This run uses the IHP SG13G2 PDK with a modified .lib file. The gates' delay, capacitance and power values were changed, so the results differ from those of the original IHP SG13G2. The other PDK files (.lef, .gds, wire RC) are unchanged.

<file path="src/rtl/sap_cpu.sv">
// sap_cpu: parametrised accumulator CPU with internal synchronous program/data RAM,
// carry/zero flags, run/pause control and an idle-time RAM load port.
module sap_cpu #(
  parameter int DATA_W = 8,
  parameter int ADDR_W = 4
) (
  input  logic              i_clk,
  input  logic              i_rst,
  input  logic              i_run,
  input  logic              i_prog_we,
  input  logic [ADDR_W-1:0] i_prog_addr,
  input  logic [DATA_W-1:0] i_prog_data,
  output logic [DATA_W-1:0] o_out,
  output logic              o_out_valid,
  output logic              o_halted,
  output logic              o_illegal,
  output logic [ADDR_W-1:0] o_pc
);
  localparam int DEPTH = 1 << ADDR_W;
  localparam logic [3:0] OP_NOP = 4'h0, OP_LDA = 4'h1, OP_ADD = 4'h2, OP_SUB = 4'h3,
                         OP_STA = 4'h4, OP_LDI = 4'h5, OP_JMP = 4'h6, OP_JC = 4'h7,
                         OP_JZ = 4'h8, OP_OUT = 4'he, OP_HLT = 4'hf;
  typedef enum logic [1:0] {T0, T1, T2, T3} stage_t;
  stage_t            stage_q, stage_d;
  logic [ADDR_W-1:0] pc_q, pc_d;
  logic [DATA_W-1:0] a_q, a_d, b_q, b_d, ir_q, ir_d, out_q, out_d;
  logic              c_q, c_d, z_q, z_d;
  logic              out_valid_q, out_valid_d, halted_q, halted_d, illegal_q, illegal_d;
  logic              run_q, run_d;
  logic [DATA_W-1:0] mem [DEPTH];
  logic [DATA_W-1:0] rdata_q;
  logic [3:0]        opcode;
  logic [ADDR_W-1:0] operand, raddr, waddr;
  logic [DATA_W-1:0] imm, wdata;
  logic [DATA_W:0]   alu;
  logic              prog_ok, ram_we;
  assign opcode  = ir_q[DATA_W-1 -: 4];
  assign operand = ir_q[ADDR_W-1:0];
  assign imm     = {4'b0, ir_q[DATA_W-5:0]};
  assign run_d   = i_run;
  // A load coinciding with the rising edge of i_run is still taken; the fetch waits one cycle.
  assign prog_ok = stage_q == T0 && i_prog_we && (!i_run || halted_q || !run_q);
  assign ram_we  = prog_ok || (stage_q == T2 && opcode == OP_STA);
  assign waddr   = prog_ok ? i_prog_addr : operand;
  assign wdata   = prog_ok ? i_prog_data : a_q;
  assign raddr   = stage_q == T0 ? pc_q : operand;
  assign alu     = opcode == OP_SUB ? {1'b0, a_q} + {1'b0, ~rdata_q} + (DATA_W+1)'(1)
                                    : {1'b0, a_q} + {1'b0, rdata_q};
  always_ff @(posedge i_clk) begin
    if (ram_we) mem[waddr] <= wdata;
    rdata_q <= mem[raddr];
  end
  always_comb begin
    stage_d     = stage_q;
    pc_d        = pc_q;
    a_d         = a_q;
    b_d         = b_q;
    ir_d        = ir_q;
    c_d         = c_q;
    z_d         = z_q;
    out_d       = out_q;
    out_valid_d = 1'b0;
    halted_d    = halted_q;
    illegal_d   = 1'b0;
    case (stage_q)
      T0: stage_d = (!halted_q && i_run && !prog_ok) ? T1 : T0;
      T1: begin
        ir_d    = rdata_q;
        pc_d    = pc_q + ADDR_W'(1);
        stage_d = T2;
      end
      T2: begin
        stage_d = T0;
        case (opcode)
          OP_NOP, OP_STA: ;
          OP_LDA, OP_ADD, OP_SUB: stage_d = T3;
          OP_LDI: a_d = imm;
          OP_JMP: pc_d = operand;
          OP_JC:  pc_d = c_q ? operand : pc_q;
          OP_JZ:  pc_d = z_q ? operand : pc_q;
          OP_OUT: begin
            out_d       = a_q;
            out_valid_d = 1'b1;
          end
          OP_HLT: halted_d = 1'b1;
          default: illegal_d = 1'b1;
        endcase
      end
      T3: begin
        stage_d = T0;
        if (opcode == OP_LDA) a_d = rdata_q;
        else begin
          b_d = rdata_q;
          a_d = alu[DATA_W-1:0];
          c_d = alu[DATA_W];
          z_d = alu[DATA_W-1:0] == '0;
        end
      end
    endcase
  end
  always_ff @(posedge i_clk or negedge i_rst)
    if (!i_rst) begin
      stage_q     <= T0;
      pc_q        <= '0;
      a_q         <= '0;
      b_q         <= '0;
      ir_q        <= '0;
      c_q         <= 1'b0;
      z_q         <= 1'b0;
      out_q       <= '0;
      out_valid_q <= 1'b0;
      halted_q    <= 1'b0;
      illegal_q   <= 1'b0;
      run_q       <= 1'b0;
    end else begin
      stage_q     <= stage_d;
      pc_q        <= pc_d;
      a_q         <= a_d;
      b_q         <= b_d;
      ir_q        <= ir_d;
      c_q         <= c_d;
      z_q         <= z_d;
      out_q       <= out_d;
      out_valid_q <= out_valid_d;
      halted_q    <= halted_d;
      illegal_q   <= illegal_d;
      run_q       <= run_d;
    end
  assign o_out       = out_q;
  assign o_out_valid = out_valid_q;
  assign o_halted    = halted_q;
  assign o_illegal   = illegal_q;
  assign o_pc        = pc_q;
endmodule
</file>
<file path="config.mk">
export PLATFORM = ihp-sg13g2
export DESIGN_NAME = sap_cpu
export DESIGN_NICKNAME = d
export VERILOG_FILES = /design/src/rtl/sap_cpu.sv
export SDC_FILE = /design/constraint.sdc
export NUM_CORES = 1
export LEC_CHECK = 0
export BUFFER_PORTS_ARGS = -buffer_cell sg13g2_buf_4
export CORE_ASPECT_RATIO = 1.25
export CORE_MARGIN = 35
export CORE_UTILIZATION = 25
export CTS_CLUSTER_DIAMETER = 30
export CTS_CLUSTER_SIZE = 6
export DETAILED_ROUTE_END_ITERATION = 8
export HOLD_SLACK_MARGIN = 0.1
export LIB_FILES = /design/modified/sg13g2_stdcell_typ_1p20V_25C.lib
export PLACE_DENSITY = 0.48
export SETUP_SLACK_MARGIN = 0.3
export SYNTH_ARGS = -nofsm -noshare
export SYNTH_HDL_FRONTEND = slang
export SYNTH_SLANG_ARGS = --single-unit
export TNS_END_PERCENT = 30
</file>
<file path="constraint.sdc">
create_clock -name i_clk -period 2.7 [get_ports i_clk]
set_clock_uncertainty 0.15 [all_clocks]
set_input_delay 0.405 -clock i_clk [delete_from_list [all_inputs] [get_ports i_clk]]
set_output_delay 0.405 -clock i_clk [all_outputs]
set_load 0.02 [all_outputs]
</file>
<file path="ihp-sg13g2_excerpts/config.mk">
# Some lines of ihp-sg13g2/config.mk
# A value set with ?= is a default, which the design's own settings replace.
export DONT_USE_CELLS += \
sg13g2_lgcp_1 \
sg13g2_sighold \
sg13g2_slgcp_1 \
sg13g2_dfrbp_2
export MIN_ROUTING_LAYER    ?= Metal2
export MAX_ROUTING_LAYER    ?= Metal5
</file>
<file path="ihp-sg13g2_excerpts/tech.lef">
# Some lines of ihp-sg13g2/lef/sg13g2_tech.lef
LAYER Metal1
  TYPE ROUTING ;
  DIRECTION HORIZONTAL ;
  PITCH 0.42 ;
  WIDTH 0.16 ;
END Metal1
LAYER Metal2
  TYPE ROUTING ;
  DIRECTION VERTICAL ;
  PITCH 0.48 ;
  WIDTH 0.20 ;
END Metal2
LAYER Metal3
  TYPE ROUTING ;
  DIRECTION HORIZONTAL ;
  PITCH 0.42 ;
  WIDTH 0.20 ;
END Metal3
LAYER Metal4
  TYPE ROUTING ;
  DIRECTION VERTICAL ;
  PITCH 0.48 ;
  WIDTH 0.20 ;
END Metal4
LAYER Metal5
  TYPE ROUTING ;
  DIRECTION HORIZONTAL ;
  PITCH 0.42 ;
  WIDTH 0.20 ;
END Metal5
# Some lines of ihp-sg13g2/lef/sg13g2_stdcell.lef
SITE CoreSite
  CLASS CORE ;
  SIZE 0.48 BY 3.78 ;
END CoreSite
</file>
<file path="ihp-sg13g2_excerpts/setRC.tcl">
# Some lines of ihp-sg13g2/setRC.tcl
# kohm/um and pF/um, for estimates until the routed wires are extracted.
set_layer_rc -layer Metal2 -resistance 2.53519E-03 -capacitance 1.69121E-04
set_layer_rc -layer Metal3 -resistance 1.54329E-03 -capacitance 1.82832E-04
set_layer_rc -layer Metal4 -resistance 6.31424E-04 -capacitance 1.66454E-04
set_layer_rc -layer Metal5 -resistance 6.84051E-04 -capacitance 8.57431E-05
set_wire_rc -signal -resistance 2.07259E-03 -capacitance 1.73072E-04
set_wire_rc -clock -resistance 2.48603E-03 -capacitance 1.44812E-04
</file>
<file path="ihp-sg13g2_excerpts/modified/cells.lib">
/* modified .lib: these are not the original PDK's values */
/* An excerpt, not the whole library; the values are the modified ones that the flow read. Cells:
   for some kinds of gate, the type with the most total area after synthesis of the first run. Some
   cells of the worst setup path after layout of the first run are included. Delay tables are given
   for some arcs of that path, cut to the rows and columns near its slews and loads. Where several
   tables fit an arc's edges, the slowest sets its delay; tables that set no delay on this path are
   left out. Further tables are examples, with their first few index points only. Everything else is
   left out. */
/* /design/modified/sg13g2_stdcell_typ_1p20V_25C.lib (modified) */
library (sg13g2_stdcell_typ_1p20V_25C) {
  delay_model : table_lookup;
  capacitive_load_unit (1,pf);
  leakage_power_unit : "1pW";
  time_unit : "1ns";
  voltage_unit : "1V";
  input_threshold_pct_fall : 50;
  input_threshold_pct_rise : 50;
  nom_voltage : 1.2;
  output_threshold_pct_fall : 50;
  output_threshold_pct_rise : 50;
  slew_lower_threshold_pct_fall : 20;
  slew_lower_threshold_pct_rise : 20;
  slew_upper_threshold_pct_fall : 80;
  slew_upper_threshold_pct_rise : 80;
  power_lut_template (POWER_7x7ds1) {
    variable_1 : input_transition_time;
    variable_2 : total_output_net_capacitance;
  }
  lu_table_template (TIMING_DELAY_7x7ds1) {
    variable_1 : input_net_transition;
    variable_2 : total_output_net_capacitance;
  }
  power_lut_template (passive_POWER_7x1ds1) {
    variable_1 : input_transition_time;
  }
  cell (sg13g2_a21oi_1) {
    area : 9.072;
    cell_leakage_power : 68.6862;
    pin (Y) {
      direction : "output";
      function : "!((A1*A2)+B1)";
    }
    pin (A1) {
      direction : "input";
      capacitance : 0.00358656;
    }
    pin (A2) {
      direction : "input";
      capacitance : 0.00362889;
    }
    pin (B1) {
      direction : "input";
      capacitance : 0.00342517;
    }
  }
  cell (sg13g2_a221oi_1) {
    area : 14.5152;
    pin (Y) {
      direction : "output";
      function : "!((A1*A2)+(B1*B2)+C1)";
      timing () {
        related_pin : "A2";
        timing_sense : negative_unate;
        timing_type : combinational;
        when : "(A1 * !B1 * !B2 * !C1)";
        cell_fall (TIMING_DELAY_7x7ds1) {
          index_1 ("0.0966, 0.174, 0.3294");
          index_2 ("0.001, 0.0234, 0.039");
          values ( \
            "0.146733, 0.319817, 0.42901", \
            "0.186043, 0.375284, 0.487678", \
            "0.245275, 0.468525, 0.59222" \
          );
        }
      }
    }
    pin (A1) {
      direction : "input";
      capacitance : 0.00353019;
    }
    pin (A2) {
      direction : "input";
      capacitance : 0.00357294;
    }
    pin (B1) {
      direction : "input";
      capacitance : 0.00348019;
    }
    pin (B2) {
      direction : "input";
      capacitance : 0.0035945;
    }
    pin (C1) {
      direction : "input";
      capacitance : 0.00339852;
    }
  }
  cell (sg13g2_and2_1) {
    area : 9.072;
    cell_leakage_power : 77.0616;
    pin (X) {
      direction : "output";
      function : "(A*B)";
      timing () {
        related_pin : "A";
        timing_sense : positive_unate;
        timing_type : combinational;
        cell_rise (TIMING_DELAY_7x7ds1) {
          index_1 ("0.0186, 0.0966");
          index_2 ("0.001, 0.0234, 0.039");
          values ( \
            "0.109391, 0.222885, 0.294995", \
            "0.162504, 0.277604, 0.349589" \
          );
        }
      }
    }
    pin (A) {
      direction : "input";
      capacitance : 0.00361044;
    }
    pin (B) {
      direction : "input";
      capacitance : 0.00360129;
    }
  }
  cell (sg13g2_buf_1) {
    area : 7.2576;
    cell_leakage_power : 113.627;
    pin (X) {
      direction : "output";
      function : "A";
      internal_power () {
        related_pin : "A";
        rise_power (POWER_7x7ds1) {
          index_1 ("0.0186, 0.0966, 0.174");
          index_2 ("0.001, 0.0234");
          values ( \
            "0.00834305, 0.00894165", \
            "0.00794685, 0.0084375", \
            "0.00800232, 0.00836225" \
          );
        }
      }
    }
    pin (A) {
      direction : "input";
      capacitance : 0.00323665;
    }
  }
  cell (sg13g2_buf_2) {
    area : 9.072;
    pin (X) {
      direction : "output";
      function : "A";
      timing () {
        related_pin : "A";
        timing_sense : positive_unate;
        timing_type : combinational;
        cell_rise (TIMING_DELAY_7x7ds1) {
          index_1 ("0.3294, 0.6408");
          index_2 ("0.001, 0.0468");
          values ( \
            "0.210853, 0.317009", \
            "0.277293, 0.397094" \
          );
        }
      }
    }
    pin (A) {
      direction : "input";
      capacitance : 0.00374554;
    }
  }
  cell (sg13g2_dfrbpq_1) {
    area : 48.9888;
    cell_leakage_power : 546.252;
    pin (Q) {
      direction : "output";
      function : "IQ";
    }
    pin (CLK) {
      direction : "input";
      capacitance : 0.00362828;
      internal_power () {
        rise_power (passive_POWER_7x1ds1) {
          index_1 ("0.0186, 0.0966, 0.174");
          values ( \
            "0.020547, 0.0198285, 0.0198776" \
          );
        }
      }
    }
    pin (D) {
      direction : "input";
      capacitance : 0.0018597;
    }
    pin (RESET_B) {
      direction : "input";
      capacitance : 0.00666352;
    }
    ff (IQ,IQN) {
      clear : "RESET_B'";
      clocked_on : "CLK";
      next_state : "D";
    }
  }
  cell (sg13g2_dfrbpq_2) {
    area : 50.8032;
    pin (Q) {
      direction : "output";
      function : "IQ";
      timing () {
        related_pin : "CLK";
        timing_sense : non_unate;
        timing_type : rising_edge;
        cell_fall (TIMING_DELAY_7x7ds1) {
          index_1 ("0.0186, 0.0966, 0.174");
          index_2 ("0.001, 0.0468, 0.078");
          values ( \
            "0.191815, 0.263544, 0.303862", \
            "0.235029, 0.306675, 0.347037", \
            "0.264141, 0.335782, 0.376148" \
          );
        }
      }
    }
    pin (CLK) {
      direction : "input";
      capacitance : 0.00364057;
    }
    pin (D) {
      direction : "input";
      capacitance : 0.0018645;
    }
    pin (RESET_B) {
      direction : "input";
      capacitance : 0.00672124;
    }
    ff (IQ,IQN) {
      clear : "RESET_B'";
      clocked_on : "CLK";
      next_state : "D";
    }
  }
  cell (sg13g2_inv_1) {
    area : 5.4432;
    cell_leakage_power : 66.1534;
    pin (Y) {
      direction : "output";
      function : "!(A)";
      timing () {
        related_pin : "A";
        timing_sense : negative_unate;
        timing_type : combinational;
        cell_rise (TIMING_DELAY_7x7ds1) {
          index_1 ("0.0186, 0.0966");
          index_2 ("0.001, 0.0234");
          values ( \
            "0.0238551, 0.0984804", \
            "0.0462067, 0.14776" \
          );
        }
      }
    }
    pin (A) {
      direction : "input";
      capacitance : 0.00361299;
    }
  }
  cell (sg13g2_mux2_1) {
    area : 18.144;
    cell_leakage_power : 214.315;
    pin (X) {
      direction : "output";
      function : "(!S*A0)+(S*A1)";
      timing () {
        related_pin : "A0";
        timing_sense : positive_unate;
        timing_type : combinational;
        cell_rise (TIMING_DELAY_7x7ds1) {
          index_1 ("0.0186, 0.0966");
          index_2 ("0.001, 0.0234");
          values ( \
            "0.0956479, 0.181146", \
            "0.138643, 0.224544" \
          );
        }
      }
      internal_power () {
        related_pin : "S";
        rise_power (POWER_7x7ds1) {
          index_1 ("0.0186, 0.0966, 0.174");
          index_2 ("0.001, 0.0234");
          values ( \
            "0.016429, 0.0171178", \
            "0.0162636, 0.0169176", \
            "0.0162072, 0.016733" \
          );
        }
      }
    }
    pin (A0) {
      direction : "input";
      capacitance : 0.00400399;
    }
    pin (A1) {
      direction : "input";
      capacitance : 0.00415384;
    }
    pin (S) {
      direction : "input";
      capacitance : 0.00727245;
    }
  }
  cell (sg13g2_nand2_1) {
    area : 7.2576;
    cell_leakage_power : 85.3079;
    pin (Y) {
      direction : "output";
      function : "!(A*B)";
    }
    pin (A) {
      direction : "input";
      capacitance : 0.00412688;
    }
    pin (B) {
      direction : "input";
      capacitance : 0.00425871;
    }
  }
  cell (sg13g2_nand3_1) {
    area : 9.072;
    pin (Y) {
      direction : "output";
      function : "!(A*B*C)";
      timing () {
        related_pin : "B";
        timing_sense : negative_unate;
        timing_type : combinational;
        cell_fall (TIMING_DELAY_7x7ds1) {
          index_1 ("0.174, 0.3294, 0.6408");
          index_2 ("0.001, 0.0234");
          values ( \
            "0.12151, 0.32081", \
            "0.150623, 0.388744", \
            "0.190963, 0.498568" \
          );
        }
      }
    }
    pin (A) {
      direction : "input";
      capacitance : 0.00411807;
    }
    pin (B) {
      direction : "input";
      capacitance : 0.00430357;
    }
    pin (C) {
      direction : "input";
      capacitance : 0.00426021;
    }
  }
  cell (sg13g2_nor2_1) {
    area : 7.2576;
    cell_leakage_power : 50.5833;
    pin (Y) {
      direction : "output";
      function : "!(A+B)";
    }
    pin (A) {
      direction : "input";
      capacitance : 0.00370963;
    }
    pin (B) {
      direction : "input";
      capacitance : 0.00356125;
    }
  }
  cell (sg13g2_nor4_2) {
    area : 21.7728;
    pin (Y) {
      direction : "output";
      function : "!(A+B+C+D)";
      timing () {
        related_pin : "A";
        timing_sense : negative_unate;
        timing_type : combinational;
        cell_rise (TIMING_DELAY_7x7ds1) {
          index_1 ("0.174, 0.3294");
          index_2 ("0.001, 0.0468");
          values ( \
            "0.233037, 0.656114", \
            "0.267424, 0.70828" \
          );
        }
      }
    }
    pin (A) {
      direction : "input";
      capacitance : 0.00702583;
    }
    pin (B) {
      direction : "input";
      capacitance : 0.00697494;
    }
    pin (C) {
      direction : "input";
      capacitance : 0.00691991;
    }
    pin (D) {
      direction : "input";
      capacitance : 0.00675144;
    }
  }
  cell (sg13g2_o21ai_1) {
    area : 9.072;
    cell_leakage_power : 97.5128;
    pin (Y) {
      direction : "output";
      function : "!((A1+A2)*B1)";
      timing () {
        related_pin : "A2";
        timing_sense : negative_unate;
        timing_type : combinational;
        cell_rise (TIMING_DELAY_7x7ds1) {
          index_1 ("0.0966, 0.174, 0.3294");
          index_2 ("0.001, 0.0234");
          values ( \
            "0.0905343, 0.259552", \
            "0.111798, 0.295399", \
            "0.142476, 0.362037" \
          );
        }
      }
    }
    pin (A1) {
      direction : "input";
      capacitance : 0.00350641;
    }
    pin (A2) {
      direction : "input";
      capacitance : 0.00347422;
    }
    pin (B1) {
      direction : "input";
      capacitance : 0.00333802;
    }
  }
  cell (sg13g2_or2_1) {
    area : 9.072;
    cell_leakage_power : 87.3202;
    pin (X) {
      direction : "output";
      function : "(A+B)";
      timing () {
        related_pin : "A";
        timing_sense : positive_unate;
        timing_type : combinational;
        cell_rise (TIMING_DELAY_7x7ds1) {
          index_1 ("0.0186, 0.0966, 0.174");
          index_2 ("0.001, 0.0234");
          values ( \
            "0.0969507, 0.210427", \
            "0.160872, 0.275248", \
            "0.202095, 0.317966" \
          );
        }
      }
    }
    pin (A) {
      direction : "input";
      capacitance : 0.0033575;
    }
    pin (B) {
      direction : "input";
      capacitance : 0.00312408;
    }
  }
  cell (sg13g2_tiehi) {
    area : 7.2576;
    cell_leakage_power : 41.2269;
    pin (L_HI) {
      direction : "output";
      function : "1";
    }
  }
  cell (sg13g2_xnor2_1) {
    area : 14.5152;
    cell_leakage_power : 114.913;
    pin (Y) {
      direction : "output";
      function : "!(A^B)";
      timing () {
        related_pin : "A";
        timing_sense : non_unate;
        timing_type : combinational;
        cell_rise (TIMING_DELAY_7x7ds1) {
          index_1 ("0.0186, 0.0966, 0.174");
          index_2 ("0.001, 0.0234, 0.039");
          values ( \
            "0.0641874, 0.21997, 0.326089", \
            "0.0966866, 0.257928, 0.364477", \
            "0.116876, 0.290713, 0.398183" \
          );
        }
      }
    }
    pin (A) {
      direction : "input";
      capacitance : 0.00562179;
    }
    pin (B) {
      direction : "input";
      capacitance : 0.00508831;
    }
  }
}
</file>
Results with the modified .lib:
-- Word-level counts from Yosys, hierarchy flattened
Memory sizes are Yosys's and may differ from the RTL's. A register that Yosys moved wholly into a read port is not among the register bits.
Cells that the tools add are included.
- register bits after elaboration: 36
- bits in writable memories: 128
- bits of input ports: 16
- output and inout port bits: 15
- logic and storage cells: 79
- memories: 1
- $add $sub $neg: 4
- equal/unequal tests: 17
- multiplexer cells: 20
- bitwise gates (word level): 2
- reduce and logical (&&, ||, !) cells: 24
- memory list (name ; words ; width ; read ports ; clocked after Yosys merged registers in ; wr ports ; RTL line ; source):
    mem ; 16 ; 8 ; 1 ; 1 ; 1 ; 30 ; logic [DATA_W-1:0] mem [DEPTH];
- operators with widths (cell ; number):
    two-way mux 8 bit ; 3
    adder 8 x 8 -> 9 bit ; 2
    equality test 4 x 3 -> 1 bit (second input constant) ; 4
    two-way mux 4 bit ; 4
    case mux 8 bit (2 select lines) ; 1
    equality test 4 bit (second input constant) ; 3
    case mux 4 bit (3 select lines) ; 1
    OR reduction 11 bit ; 1
    adder 9 x 1 -> 9 bit (second input constant) ; 1
    two-way mux 9 bit ; 1
    equality test 4 x 2 -> 1 bit (second input constant) ; 2
    zero test 8 bit ; 1
    NOT 8 bit ; 1
    case mux 2 bit (4 select lines) ; 1
    case mux 4 bit (2 select lines) ; 1
    AND reduction 2 bit ; 4
    two-way mux 1 bit ; 7
    != test 3 bit (second input constant) ; 2
    logical AND 1 bit ; 5
    adder 4 x 1 -> 4 bit (second input constant) ; 1
    equality test 2 bit (second input constant) ; 2
    equality test 4 x 1 -> 1 bit (second input constant) ; 1
    zero test 1 bit ; 4
    zero test 4 bit ; 1
    10 further kinds ; 13

-- Longest topological paths before layout
Gate-level depths: netlist of the first run.
- word-level depth: 8
- mapped depth: 12
- gate-level depth less buffers: 9

-- Worst setup path before layout of the first run
Ideal clock, no wire load.
- path kind: register -> register
- from: register stage_q[1]
- to: register rdata_q[2] (read register of mem)
- library setup time: 0.151 ns
- arrival: 2.456 ns
- data required time: 2.399 ns
- setup slack: -0.057 ns
- stages on the path, launching flop included: 9
- buffers on the path: 4
- period minus slack after synthesis: 2.757 ns
- path through: dfrbpq_1 -> buf_2 -> nor2_1 -> buf_2 -> mux2_1 -> buf_1 -> buf_1 -> mux4_1 -> mux4_1
- longest elaborated chain between the ends: 2
- ends and longest elaborated chain (element ; RTL line ; source):
    start, declared ; 24 ; stage_t stage_q, stage_d;
    start signal, assigned ; 116 ; stage_q <= stage_d;
    zero test 2 bit ; 46 ; assign raddr = stage_q == T0 ? pc_q : operand;
    two-way mux 4 bit ; 46 ;
    end, declared ; 31 ; logic [DATA_W-1:0] rdata_q;
No other way between the ends.
A chain may end at the register's enable or synchronous reset.

-- Final worst setup path of the first run
- from: register rdata_q[1] (read register of mem)
- to: register z_q
- longest elaborated chain between the ends: 5
- elaborated cells on any way between the ends: 6
- classes of those cells: 3 x add/sub; 1 x mux; 1 x bitwise; 1 x reduce/logical
- ends and longest elaborated chain (element ; RTL line ; source):
    NOT 8 bit ; 47 ; assign alu = opcode == OP_SUB ? {1'b0, a_q} + {1'b0, ~rdata_q} + (DATA_W+1)'(1)
    adder 8 x 8 -> 9 bit ; 47 ;
    adder 9 x 1 -> 9 bit ; 47 ;
    two-way mux 9 bit * ; 47 ;
    zero test 8 bit * ; 96 ; z_d = alu[DATA_W-1:0] == '0;
    end signal, assigned ; 122 ; z_q <= z_d;
    end, declared ; 27 ; logic c_q, c_d, z_q, z_d;
Mark *: on every way between the ends. The rest lies on a longest branch, timed or not.

-- Cells and area after synthesis of the first run, for the excerpt's cell types
- cells by type (cell ; number ; area (µm²)):
    dfrbpq_1 ; 172 ; 8426.1
    mux2_1 ; 153 ; 2776.0
    buf_1 ; 57 ; 413.7
    o21ai_1 ; 42 ; 381.0
    nand2_1 ; 51 ; 370.1
    nor2_1 ; 34 ; 246.8
    a21oi_1 ; 22 ; 199.6
    xnor2_1 ; 12 ; 174.2
    nand3_1 ; 18 ; 163.3
    a221oi_1 ; 11 ; 159.7
    inv_1 ; 18 ; 98.0
    and2_1 ; 10 ; 90.7
    buf_2 ; 10 ; 90.7
    or2_1 ; 4 ; 36.3
    nor4_2 ; 1 ; 21.8
    tiehi ; 1 ; 7.3
    other types (24) ; 143 ; 2864.5
    total ; 759 ; 16519.7

-- Slew, load and delay along the final worst setup path of the first run
Extracted parasitics: loads include the wires, and delays are computed at the effective capacitance, not at the whole load.
- path kind: register -> register
- launch clock arrival: 0.4872 ns
- arcs (cell ; pins ; edge in and out ; input wire delay (ns) ; input transition (ns) ; fanout ; load capacitance (pF) ; cell delay (ns)):
    dfrbpq_2 ; CLK -> Q ; rise -> fall ; 0.0000 ; 0.0352 ; 5 ; 0.0227 ; 0.2349
    a21o_1 ; B1 -> X ; fall -> fall ; 0.0002 ; 0.0544 ; 1 ; 0.0089 ; 0.2121
    a21oi_2 ; A1 -> Y ; fall -> rise ; 0.0001 ; 0.0721 ; 3 ; 0.0238 ; 0.2155
    a221oi_1 ; A2 -> Y ; rise -> fall ; 0.0006 ; 0.2147 ; 1 ; 0.0091 ; 0.2729
    nor4_2 ; A -> Y ; fall -> rise ; 0.0001 ; 0.1947 ; 3 ; 0.0202 ; 0.4158
    buf_2 ; A -> X ; rise -> rise ; 0.0003 ; 0.3449 ; 3 ; 0.0251 ; 0.2702
    a21oi_2 ; A1 -> Y ; rise -> fall ; 0.0002 ; 0.0958 ; 1 ; 0.0058 ; 0.1246
    a221oi_1 ; A2 -> Y ; fall -> rise ; 0.0001 ; 0.0816 ; 1 ; 0.0157 ; 0.4555
    nand3_1 ; B -> Y ; rise -> fall ; 0.0004 ; 0.4203 ; 1 ; 0.0057 ; 0.2170
    o21ai_1 ; A2 -> Y ; fall -> rise ; 0.0001 ; 0.1496 ; 1 ; 0.0027 ; 0.1187
- arrival: 3.0263 ns
- data required time: 2.8807 ns
- setup slack: -0.1456 ns

Results with the modified .lib:
==> results.cfg, run 1 <==
[placement]
place_congestion = 0.489
detailed_place_hpwl_um = 24400
placedCellCount = 966
placed_cell_area_um2 = 18600
port_buffers = 30

[drt]
wire_per_inst_um = 31.9
drc = 0
dr_wl_metal3_um = 14700
ant_nets = 0
first_iter_violations = 302
avgViaCountPerCell = 5.98
drt-pass1-iter-count = 4
wl_metal2_um = 18500
num_vias = 6386
routed_wl_um = 34100
wl_metal4_um = 824

[sta]
post-route-min-period_ps = 2850
maxSlewHeadroom_pct = 81.9
hold_viol = 0
setup_ws_ps = -146
rsz0062_at_grt = true
report.final.slew_viol_count = 0
fin_crit_sh_pct = 105
tightest_slew_ps = 453
drv_fanout = 1
finalSetupViolCount = 5
fmax_mhz = 351

[global_route]
grt_first_pass_wirelength_um = 49800
grt_max_degree = 17
track_usage_pct = 4.14
first_global_vias = 6716
antenna_found_initial = 0
grt-ovfl-total = 0

[min_path]
min_from = i_run
hold_end = stage_q[0]
hold_depth = 4
hold_path.class = in2reg

[pwr]
intPower_mw = 15.6
power_frac_comb_pct = 27.8
clkPwrFrac_pct = 27.7
p_seq_share_pct = 44.5
power_density_nw_per_um2 = 885
switchingPower_mw = 3.45
switching_share_pct = 18.1
vdd_drop_max_v = 0.00653
p_leak_nw = 2120

[synthesis]
synth_compound_area_share_pct = 5.85
seq_area_frac_synth_pct = 51.0
synth_top_cell_area_share_pct = 51.0
synth_area_um2 = 16500
avgSynthCellArea_um2 = 21.8
ys_types = 40
yosysWarnings = 1
postSynthCellCount = 759
synth_ff_type = dfrbpq_1
synthTopCellsByCount = 172 x dfrbpq_1, 153 x mux2_1, 57 x buf_1
synth_comb_area_leader = multiplexers
synth_largest_area_cell = dfrbpq_1
yosys-top-cells-area = dfrbpq_1 51%, mux2_1 17%, mux4_1 8.8%
yosys.area_share.simple_pct = 9.67
muxShareOfSynthArea_pct = 25.6
synthXorXnorAreaFrac_pct = 1.23
ys_ff_latch = 172
synth.most_common_cell = dfrbpq_1

[floorplan]
nWellTaps = 0
io_pins = 31
initial_utilization_pct = 25.4
core_um2 = 65000
rows = 75
fp.dieArea_um2 = 107000
die_h_um = 357
dieWidth_um = 300

[layout]
nNetsFinal = 1074
fill_cells = 4135
drive_gt1_share_pct = 20.9
syn2layout_area_growth_pct = 30.3
finalInstanceArea_um2 = 21500
final_cell_count_no_fill = 1068
diodes = 0

[worst_setup_path]
cp.buffers_inverters = 1
r2r_slack_ps = -150
cp.arrival_ps = 3030
timing.rr.start = rdata_q[1]
cpMaxStageDelayCell = a221oi_1
crit_path_max_fanout = 5
worstPathRequired_ps = 2880
worstPathCellList = a21o_1, a21oi_2, a221oi_1, nor4_2, buf_2, a21oi_2, a221oi_1, nand3_1, o21ai_1
path_delay_family = compound AO/OA/AOI/OAI gates
crit_path_max_incr_delay_ps = 460
startpoint_type = flop
rr_endpoint = z_q
reg2reg_depth = 9
cp-end-kind = flop
crit_type = reg2reg

[clock_tree]
cts_tree = done
cts_made_buffers = 49
clockBufferDepth = 3
clk_pin_slew_ps = 40
clock-sinks = 172
insertion_delay_ps = 490
htreeDepth = 5
root_buffer = buf_16

[run]
max-cap-violations = 0

[outcome]
violations = max-fanout violations, negative setup slack
status = finished, violations left
-- area by class of cell --
class	count	area [um^2]	share of cell area, %
timing repair buffer	193	2430	11.3
tie	136	987	4.58
sequential	172	8440	39.2
inverter	24	160	0.742
multi-input combinational	482	7180	33.4
clock buffer	61	2330	10.8
-- stage by stage --
stage | setup TNS (ps) | total power, mW | setup slack (ps) | hold slack [ps] | util [%]
2_1_floorplan | 0 | 12.5 | 85.5 | 167 | -
3_3_place_gp | -205 | 13.6 | -205 | 205 | 28.5
3_5_place_dp | -144 | 13.6 | -138 | 202 | 28.5
4_1_cts | -132 | 18.9 | -70.6 | 137 | 32.4
5_1_grt | -1130 | 19.5 | -293 | 161 | 33.1
6_report | -402 | 19.0 | -146 | 181 | 33.1
-- worst max path at each step --
stage	end	depth (start not counted)	start
finish	z_q	9	rdata_q[1]
global route	z_q	11	a_q[0]
CTS	z_q	9	rdata_q[1]
detailed placement	z_q	9	rdata_q[0]
global placement	z_q	9	ir_q[6]
floorplan	a_q[6]	10	rdata_q[1]
-- state kept, by name, indices dropped and copies added, names as in the netlist --
register,flops
o_out_valid,1
run_q,1
ir_q,8
mem,128
z_q,1
stage_q,2
o_halted,1
o_illegal,1
a_q,8
o_pc,4
o_out,8
c_q,1
rdata_q,8
-- power by group through the flow --
stage	combinational [mW]	sequential (mW)	clock, mW
6_report	5.30	8.48	5.27
2_1_floorplan	4.05	8.42	0
3_5_place_dp	5.06	8.54	0
5_1_grt	5.56	8.54	5.44
4_1_cts	5.11	8.47	5.32
3_3_place_gp	5.07	8.54	0
-- per-layer routing --
metal   global-route usage, %  share of wire, %  vias to the layer above
Metal4                 0.0316               2.4                        4
Metal2                   10.4                54                     2909
Metal3                   6.51                43                      111
Metal5                      0             0.070                        -
Metal1                      -                 -                     3362
-- what timing repair did --
action / 4_1_cts / 5_1_grt
hold buffers: 3 / 0
endpoints found under the setup margin: 145 / 142
pin swaps: 21 / 38
endpoints found under the hold margin: 6 / 0
setup buffers: 11 / 27
gates resized for setup: 13 / 50
-- kinds of logic after synthesis --
kind of cell    count (synthesis)
xor+xnor                       14
mux                           191
simple gates                  183
other cells                     1
flops                         172
buf+inv                       104
compound gates                 94
-- worst min-delay path, cell delays in order --
cell	delay, ps
buf_4	80
nor2b_2	130
nand3_1	80
nand2_1	70
-- layout by cell type (no fill, tap or decap), drive strengths merged, types with 12 or more instances in the layout --
cell	netlist	final
buf	80	251
dfrbpq	172	172
mux2	153	153
tiehi	1	136
nand2	51	51
o21ai	42	42
mux4	38	38
nor2	34	34
a21oi	25	25
inv	24	24
nand3	18	18
nor3	17	17
nor2b	16	16
nand2b	13	13
xnor2	12	12
Power figures use the tool's default switching activity.
==> inputs of run 2 (changes only) <==
--- a/config.mk
+++ b/config.mk
@@ -14,7 +14,7 @@
 export DETAILED_ROUTE_END_ITERATION = 8
 export HOLD_SLACK_MARGIN = 0.1
 export LIB_FILES = /design/modified/sg13g2_stdcell_typ_1p20V_25C.lib
-export PLACE_DENSITY = 0.48
+export PLACE_DENSITY = 0.46
 export SETUP_SLACK_MARGIN = 0.3
 export SYNTH_ARGS = -nofsm -noshare
 export SYNTH_HDL_FRONTEND = slang
==> constraint.sdc (replaced) <==
create_clock -name i_clk -period 3 [get_ports i_clk]
set_clock_uncertainty 0.15 [all_clocks]
set_input_delay 0.45 -clock i_clk [delete_from_list [all_inputs] [get_ports i_clk]]
set_output_delay 0.45 -clock i_clk [all_outputs]
set_load 0.02 [all_outputs]
Results with the modified .lib:
==> run 2 against run 1 <==
Effect of this change: setup slack better by 310 ps; largest power group unchanged; sequential share of layout area is 2.0 points higher; wire length shrank 3.7%; global-route usage fell by 0.067 points; clock-buffer cell count is the same; register-to-register slack improved by 310 ps; the run ends with max-fanout violations unresolved; core utilization fell by 1.6 points; power is 13% lower; critical endpoint is now a_q[7]; flip-flop and latch count did not move.
==> results.cfg, run 2 (synthesis gave the netlist of run 1 again) <==
[layout]
syn2layout_area_growth_pct = 24.0
most-common-layout-cells = 169 x dfrbpq_1, 153 x mux2_1, 136 x tiehi, 63 x buf_1, 51 x nand2_1
largest_register_ffs = 128
final_cell_count_no_fill = 1013
nNetsFinal = 1019
finalInstanceArea_um2 = 20500
drive_gt1_share_pct = 15.5
top_register = mem
final_core_util_pct = 31.5
mostFrequentLayoutCell = dfrbpq_1
fill_cells = 4164
diodes = 0

[placement]
dp_slack_ps = -85.7
place_congestion = 0.492
placed_cell_area_um2 = 17900
placedCellCount = 933
port_buffers = 30
detailed_place_hpwl_um = 24500

[sta]
rsz0062_at_grt = true
drv_fanout = 1
setup_ws_ps = 161
fin_crit_sh_pct = 94.6
report.final.slew_viol_count = 0
post-route-min-period_ps = 2840
fmax_mhz = 352
finalSetupViolCount = 0
maxSlewHeadroom_pct = 73.1
tightest_slew_ps = 675
hold_viol = 0

[worst_setup_path]
worstPathRequired_ps = 3170
startpoint = rdata_q[1]
reg2reg_depth = 9
cp-end-kind = flop
crit_path_max_fanout = 6
startpoint_type = flop
r2r_slack_ps = 160
timing.rr.start = rdata_q[1]
cp.arrival_ps = 3010
crit_type = reg2reg

[pwr]
p_leak_nw = 2150
finalPower_mw = 16.6
vdd_drop_max_v = 0.0106
power_density_nw_per_um2 = 810

[clock_tree]
clk_pin_slew_ps = 30
htreeDepth = 5
root_buffer = buf_16
clockBufferDepth = 3
cts_tree = done
insertion_delay_ps = 480
cts_made_buffers = 49
clock-sinks = 172

[floorplan]
die_h_um = 357
fp.dieArea_um2 = 107000
nWellTaps = 0
io_pins = 31
rows = 75
initial_utilization_pct = 25.4
dieWidth_um = 300
core_um2 = 65000

[drt]
wire_per_inst_um = 32.4
wl_metal4_um = 327
avgViaCountPerCell = 6.15
routed_wl_um = 32800
first_iter_violations = 249
drt-pass1-iter-count = 4
drc = 0
wl_metal2_um = 17900
num_vias = 6227
ant_nets = 0
dr_wl_metal3_um = 14500

[global_route]
track_usage_pct = 4.08
antenna_found_initial = 0
grt_max_degree = 17
grt-ovfl-total = 0
first_global_vias = 6618
grt_first_pass_wirelength_um = 49300

[run]
max-cap-violations = 0

[outcome]
violations = max-fanout violations
status = finished, violations left

[min_path]
min_from = i_prog_we
hold_depth = 4
hold_path.class = in2reg
run 2: changes by cell type in the layout (fill, tap and decap cells not counted), sizes merged:
cell,delta
dlygate4sd3,-1
buf,-54
run 2: path summary, 6_finish.rpt:
| check | end |
|---|---|
| worst max register to register | a_q[7] |
| min in group asynchronous | c_q |
| worst min register to register | o_halted |
| worst min-delay path | stage_q[0] |
| max in group asynchronous | a_q[1] |
| worst max-delay path | a_q[7] |
run 2: repair_timing:
action,in CTS,in global routing
setup buffers,9,8
endpoints found under the setup margin,41,142
gates cloned,0,0
resized for setup,8,6
pin swaps,15,11
endpoints found under the hold margin,4,0
hold buffers,2,0
run 2: power breakdown:
part | total, mW | internal, mW | switching (mW)
combinational | 4.21 | 2.76 | 1.45
clock | 4.74 | 3.57 | 1.16
sequential | 7.66 | 7.30 | 0.356
total | 16.6 | 13.6 | 2.96
run 2: stage by stage:
stage | hold slack [ps] | TNS (ps)
6_report | 191 | 0
5_1_grt | 203 | -48.3
4_1_cts | 148 | 0
3_5_place_dp | 202 | -110
3_3_place_gp | 202 | -65.8
2_1_floorplan | 167 | 0
run 2: worst max-delay path: stages, from the launching register on:
cell	delay (ps)
dfrbpq_2	250
a21o_1	220
a21oi_2	200
a221oi_1	250
nor4_2	530
o21ai_1	280
nand3_1	140
and4_2	360
a21o_1	180
nand4_1	110
run 2: metal layers:
| layer | part of all wire (%) | vias up | track usage [%] |
|---|---|---|---|
| Metal1 | - | 3250 | - |
| Metal2 | 55 | 2914 | 10.1 |
| Metal3 | 44 | 63 | 6.53 |
| Metal4 | 1.0 | 0 | 0 |
| Metal5 | 0 | - | 0 |
run 2: area by class of cell:
cell class	count	area (um^2)	area share, %
tie	136	987	4.82
inverter	24	160	0.779
multi-input combinational	482	7000	34.2
timing repair buffer	138	1570	7.69
sequential	172	8430	41.2
clock buffer	61	2330	11.4
==> inputs of run 3 (changes only) <==
--- a/config.mk
+++ b/config.mk
@@ -8,13 +8,13 @@
 export BUFFER_PORTS_ARGS = -buffer_cell sg13g2_buf_4
 export CORE_ASPECT_RATIO = 1.25
 export CORE_MARGIN = 35
-export CORE_UTILIZATION = 25
+export CORE_UTILIZATION = 45
 export CTS_CLUSTER_DIAMETER = 30
 export CTS_CLUSTER_SIZE = 6
 export DETAILED_ROUTE_END_ITERATION = 8
 export HOLD_SLACK_MARGIN = 0.1
 export LIB_FILES = /design/modified/sg13g2_stdcell_typ_1p20V_25C.lib
-export PLACE_DENSITY = 0.46
+export PLACE_DENSITY = 0.65
 export SETUP_SLACK_MARGIN = 0.3
 export SYNTH_ARGS = -nofsm -noshare
 export SYNTH_HDL_FRONTEND = slang
Results with the modified .lib:
==> run 3 against run 2 <==
Effect of this change: the flow still finishes with violations (max-fanout violations); register-to-register slack improved by 110 ps; largest cell class unchanged; flip-flop and latch count stayed put; cell count increased by 0.39%; hold slack worse by 40 ps; setup slack improved by 110 ps; final area down 4.0%; critical endpoint is now a_q[6]; maximum frequency rose by 4.1%; critical path depth did not move.
==> results.cfg, run 3 (synthesis gave the netlist of run 1 again) <==
[outcome]
status = finished, violations left
violations = max-fanout violations

[sta]
fin_crit_sh_pct = 90.9
rsz0062_at_grt = true
finalSetupViolCount = 0
fmax_mhz = 367
tightest_slew_ps = 620
hold_ws_ps = 151
tns_ps = 0
setup_ws_ps = 272
hold_viol = 0
maxSlewHeadroom_pct = 75.3
drv_fanout = 1
report.final.slew_viol_count = 0
post-route-min-period_ps = 2730

[worst_setup_path]
worstPathCellList = a21o_1, a21oi_2, a221oi_1, nor4_2, and2_1, nor2_1, a22oi_1, mux2_1, nand4_1
cpMaxStageDelayCell = nor4_2
crit_type = reg2reg
r2r_slack_ps = 270
startpoint_type = flop
cp.buffers_inverters = 0
path_delay_family = compound AO/OA/AOI/OAI gates
cp.arrival_ps = 3060
cp-end-kind = flop
crit_path_max_incr_delay_ps = 470
worstPathRequired_ps = 3340
crit_path_max_fanout = 6

[global_route]
track_usage_pct = 5.79
antenna_found_initial = 0
first_global_vias = 6634
grt-ovfl-total = 0
grt_max_degree = 17
grt_first_pass_wirelength_um = 45900

[clock_tree]
clockBufferDepth = 3
root_buffer = buf_8
cts_tree = done
clock-sinks = 172
insertion_delay_ps = 640
cts_made_buffers = 49
htreeDepth = 5
clk_pin_slew_ps = 40

[placement]
place_congestion = 0.467
detailed_place_hpwl_um = 22500
port_buffers = 30
dp_slack_ps = 91.3

[run]
max-cap-violations = 0

[drt]
drc = 0
wl_metal4_um = 1350
routed_wl_um = 29600
ant_nets = 0
first_iter_violations = 335
wl_metal2_um = 16200
wire_per_inst_um = 29.1
drt-pass1-iter-count = 4
avgViaCountPerCell = 6.14
num_vias = 6242
dr_wl_metal3_um = 12100

[pwr]
power_density_nw_per_um2 = 769
p_leak_nw = 860
vdd_drop_max_v = 0.00962

[floorplan]
fp.dieArea_um2 = 68600
rows = 55
dieWidth_um = 241
initial_utilization_pct = 46.5
core_um2 = 35500
io_pins = 31
nWellTaps = 0
die_h_um = 284

[min_path]
hold_path.class = in2reg

[layout]
drive_gt1_share_pct = 15.1
top_register = mem
largest_register_ffs = 128
most-common-layout-cells = 168 x dfrbpq_1, 153 x mux2_1, 136 x tiehi, 73 x buf_1, 49 x nand2_1
mostFrequentLayoutCell = dfrbpq_1
nNetsFinal = 1023
diodes = 0
syn2layout_area_growth_pct = 19.0
[run 3: where the power goes]
part | internal [mW] | switching, mW
sequential | 7.29 | 0.335
combinational | 2.69 | 1.41
clock | 2.46 | 0.948
[run 3: final cells by class]
cell class,instances,area (um^2)
Inverter,24,160
Multi-Input combinational cell,482,7020
Clock buffer,61,1610
Timing Repair Buffer,142,1450
Fill cell,1850,15900
Tie cell,136,987
Sequential cell,172,8430
[run 3: final timing paths]
kind / start / end / cells after the start
setup / recovery: rdata_q[0] / a_q[6] / 9
hold / removal: i_prog_data[3] / mem[8][3] / 4
setup reg to reg: rdata_q[0] / a_q[6] / 9
hold reg to reg: o_halted / o_halted / 2
max in group asynchronous: i_rst / ir_q[3] / 3
min in group asynchronous: i_rst / o_out[3] / 2
[run 3: stage by stage]
stage / std cells / power (mW) / instance area (um^2) / util [%]
2_1_floorplan: 894 / 11.2 / 17500 / -
3_3_place_gp: 937 / 11.7 / 17800 / 50.2
3_5_place_dp: 937 / 11.7 / 17800 / 50.2
4_1_cts: 1011 / 15.2 / 19600 / 55.2
5_1_grt: 1017 / 15.5 / 19700 / 55.3
6_report: 1017 / 15.1 / 19700 / 55.3
[run 3: worst min-delay path: cells and delay by family]
family	cells	cell delay, ps
AO/OA/AOI/OAI	1	130
buffers and inverters	1	80
multiplexers	1	180
AND/OR/NAND/NOR	1	40
[run 3: repair_timing]
item | CTS | global route
gates cloned | 0 | 0
hold buffers | 3 | 0
pin swaps | 12 | 15
setup endpoints to repair | 30 | 82
hold endpoints to repair | 2 | 0
setup buffers | 10 | 6
resized for setup | 8 | 6
[run 3: per-layer routing]
layer / global-route usage, % / part of all wire [%]
Metal3: 8.61 / 41
Metal5: 0 / 0
Metal4: 0.0125 / 4.5
Metal2: 15.2 / 54
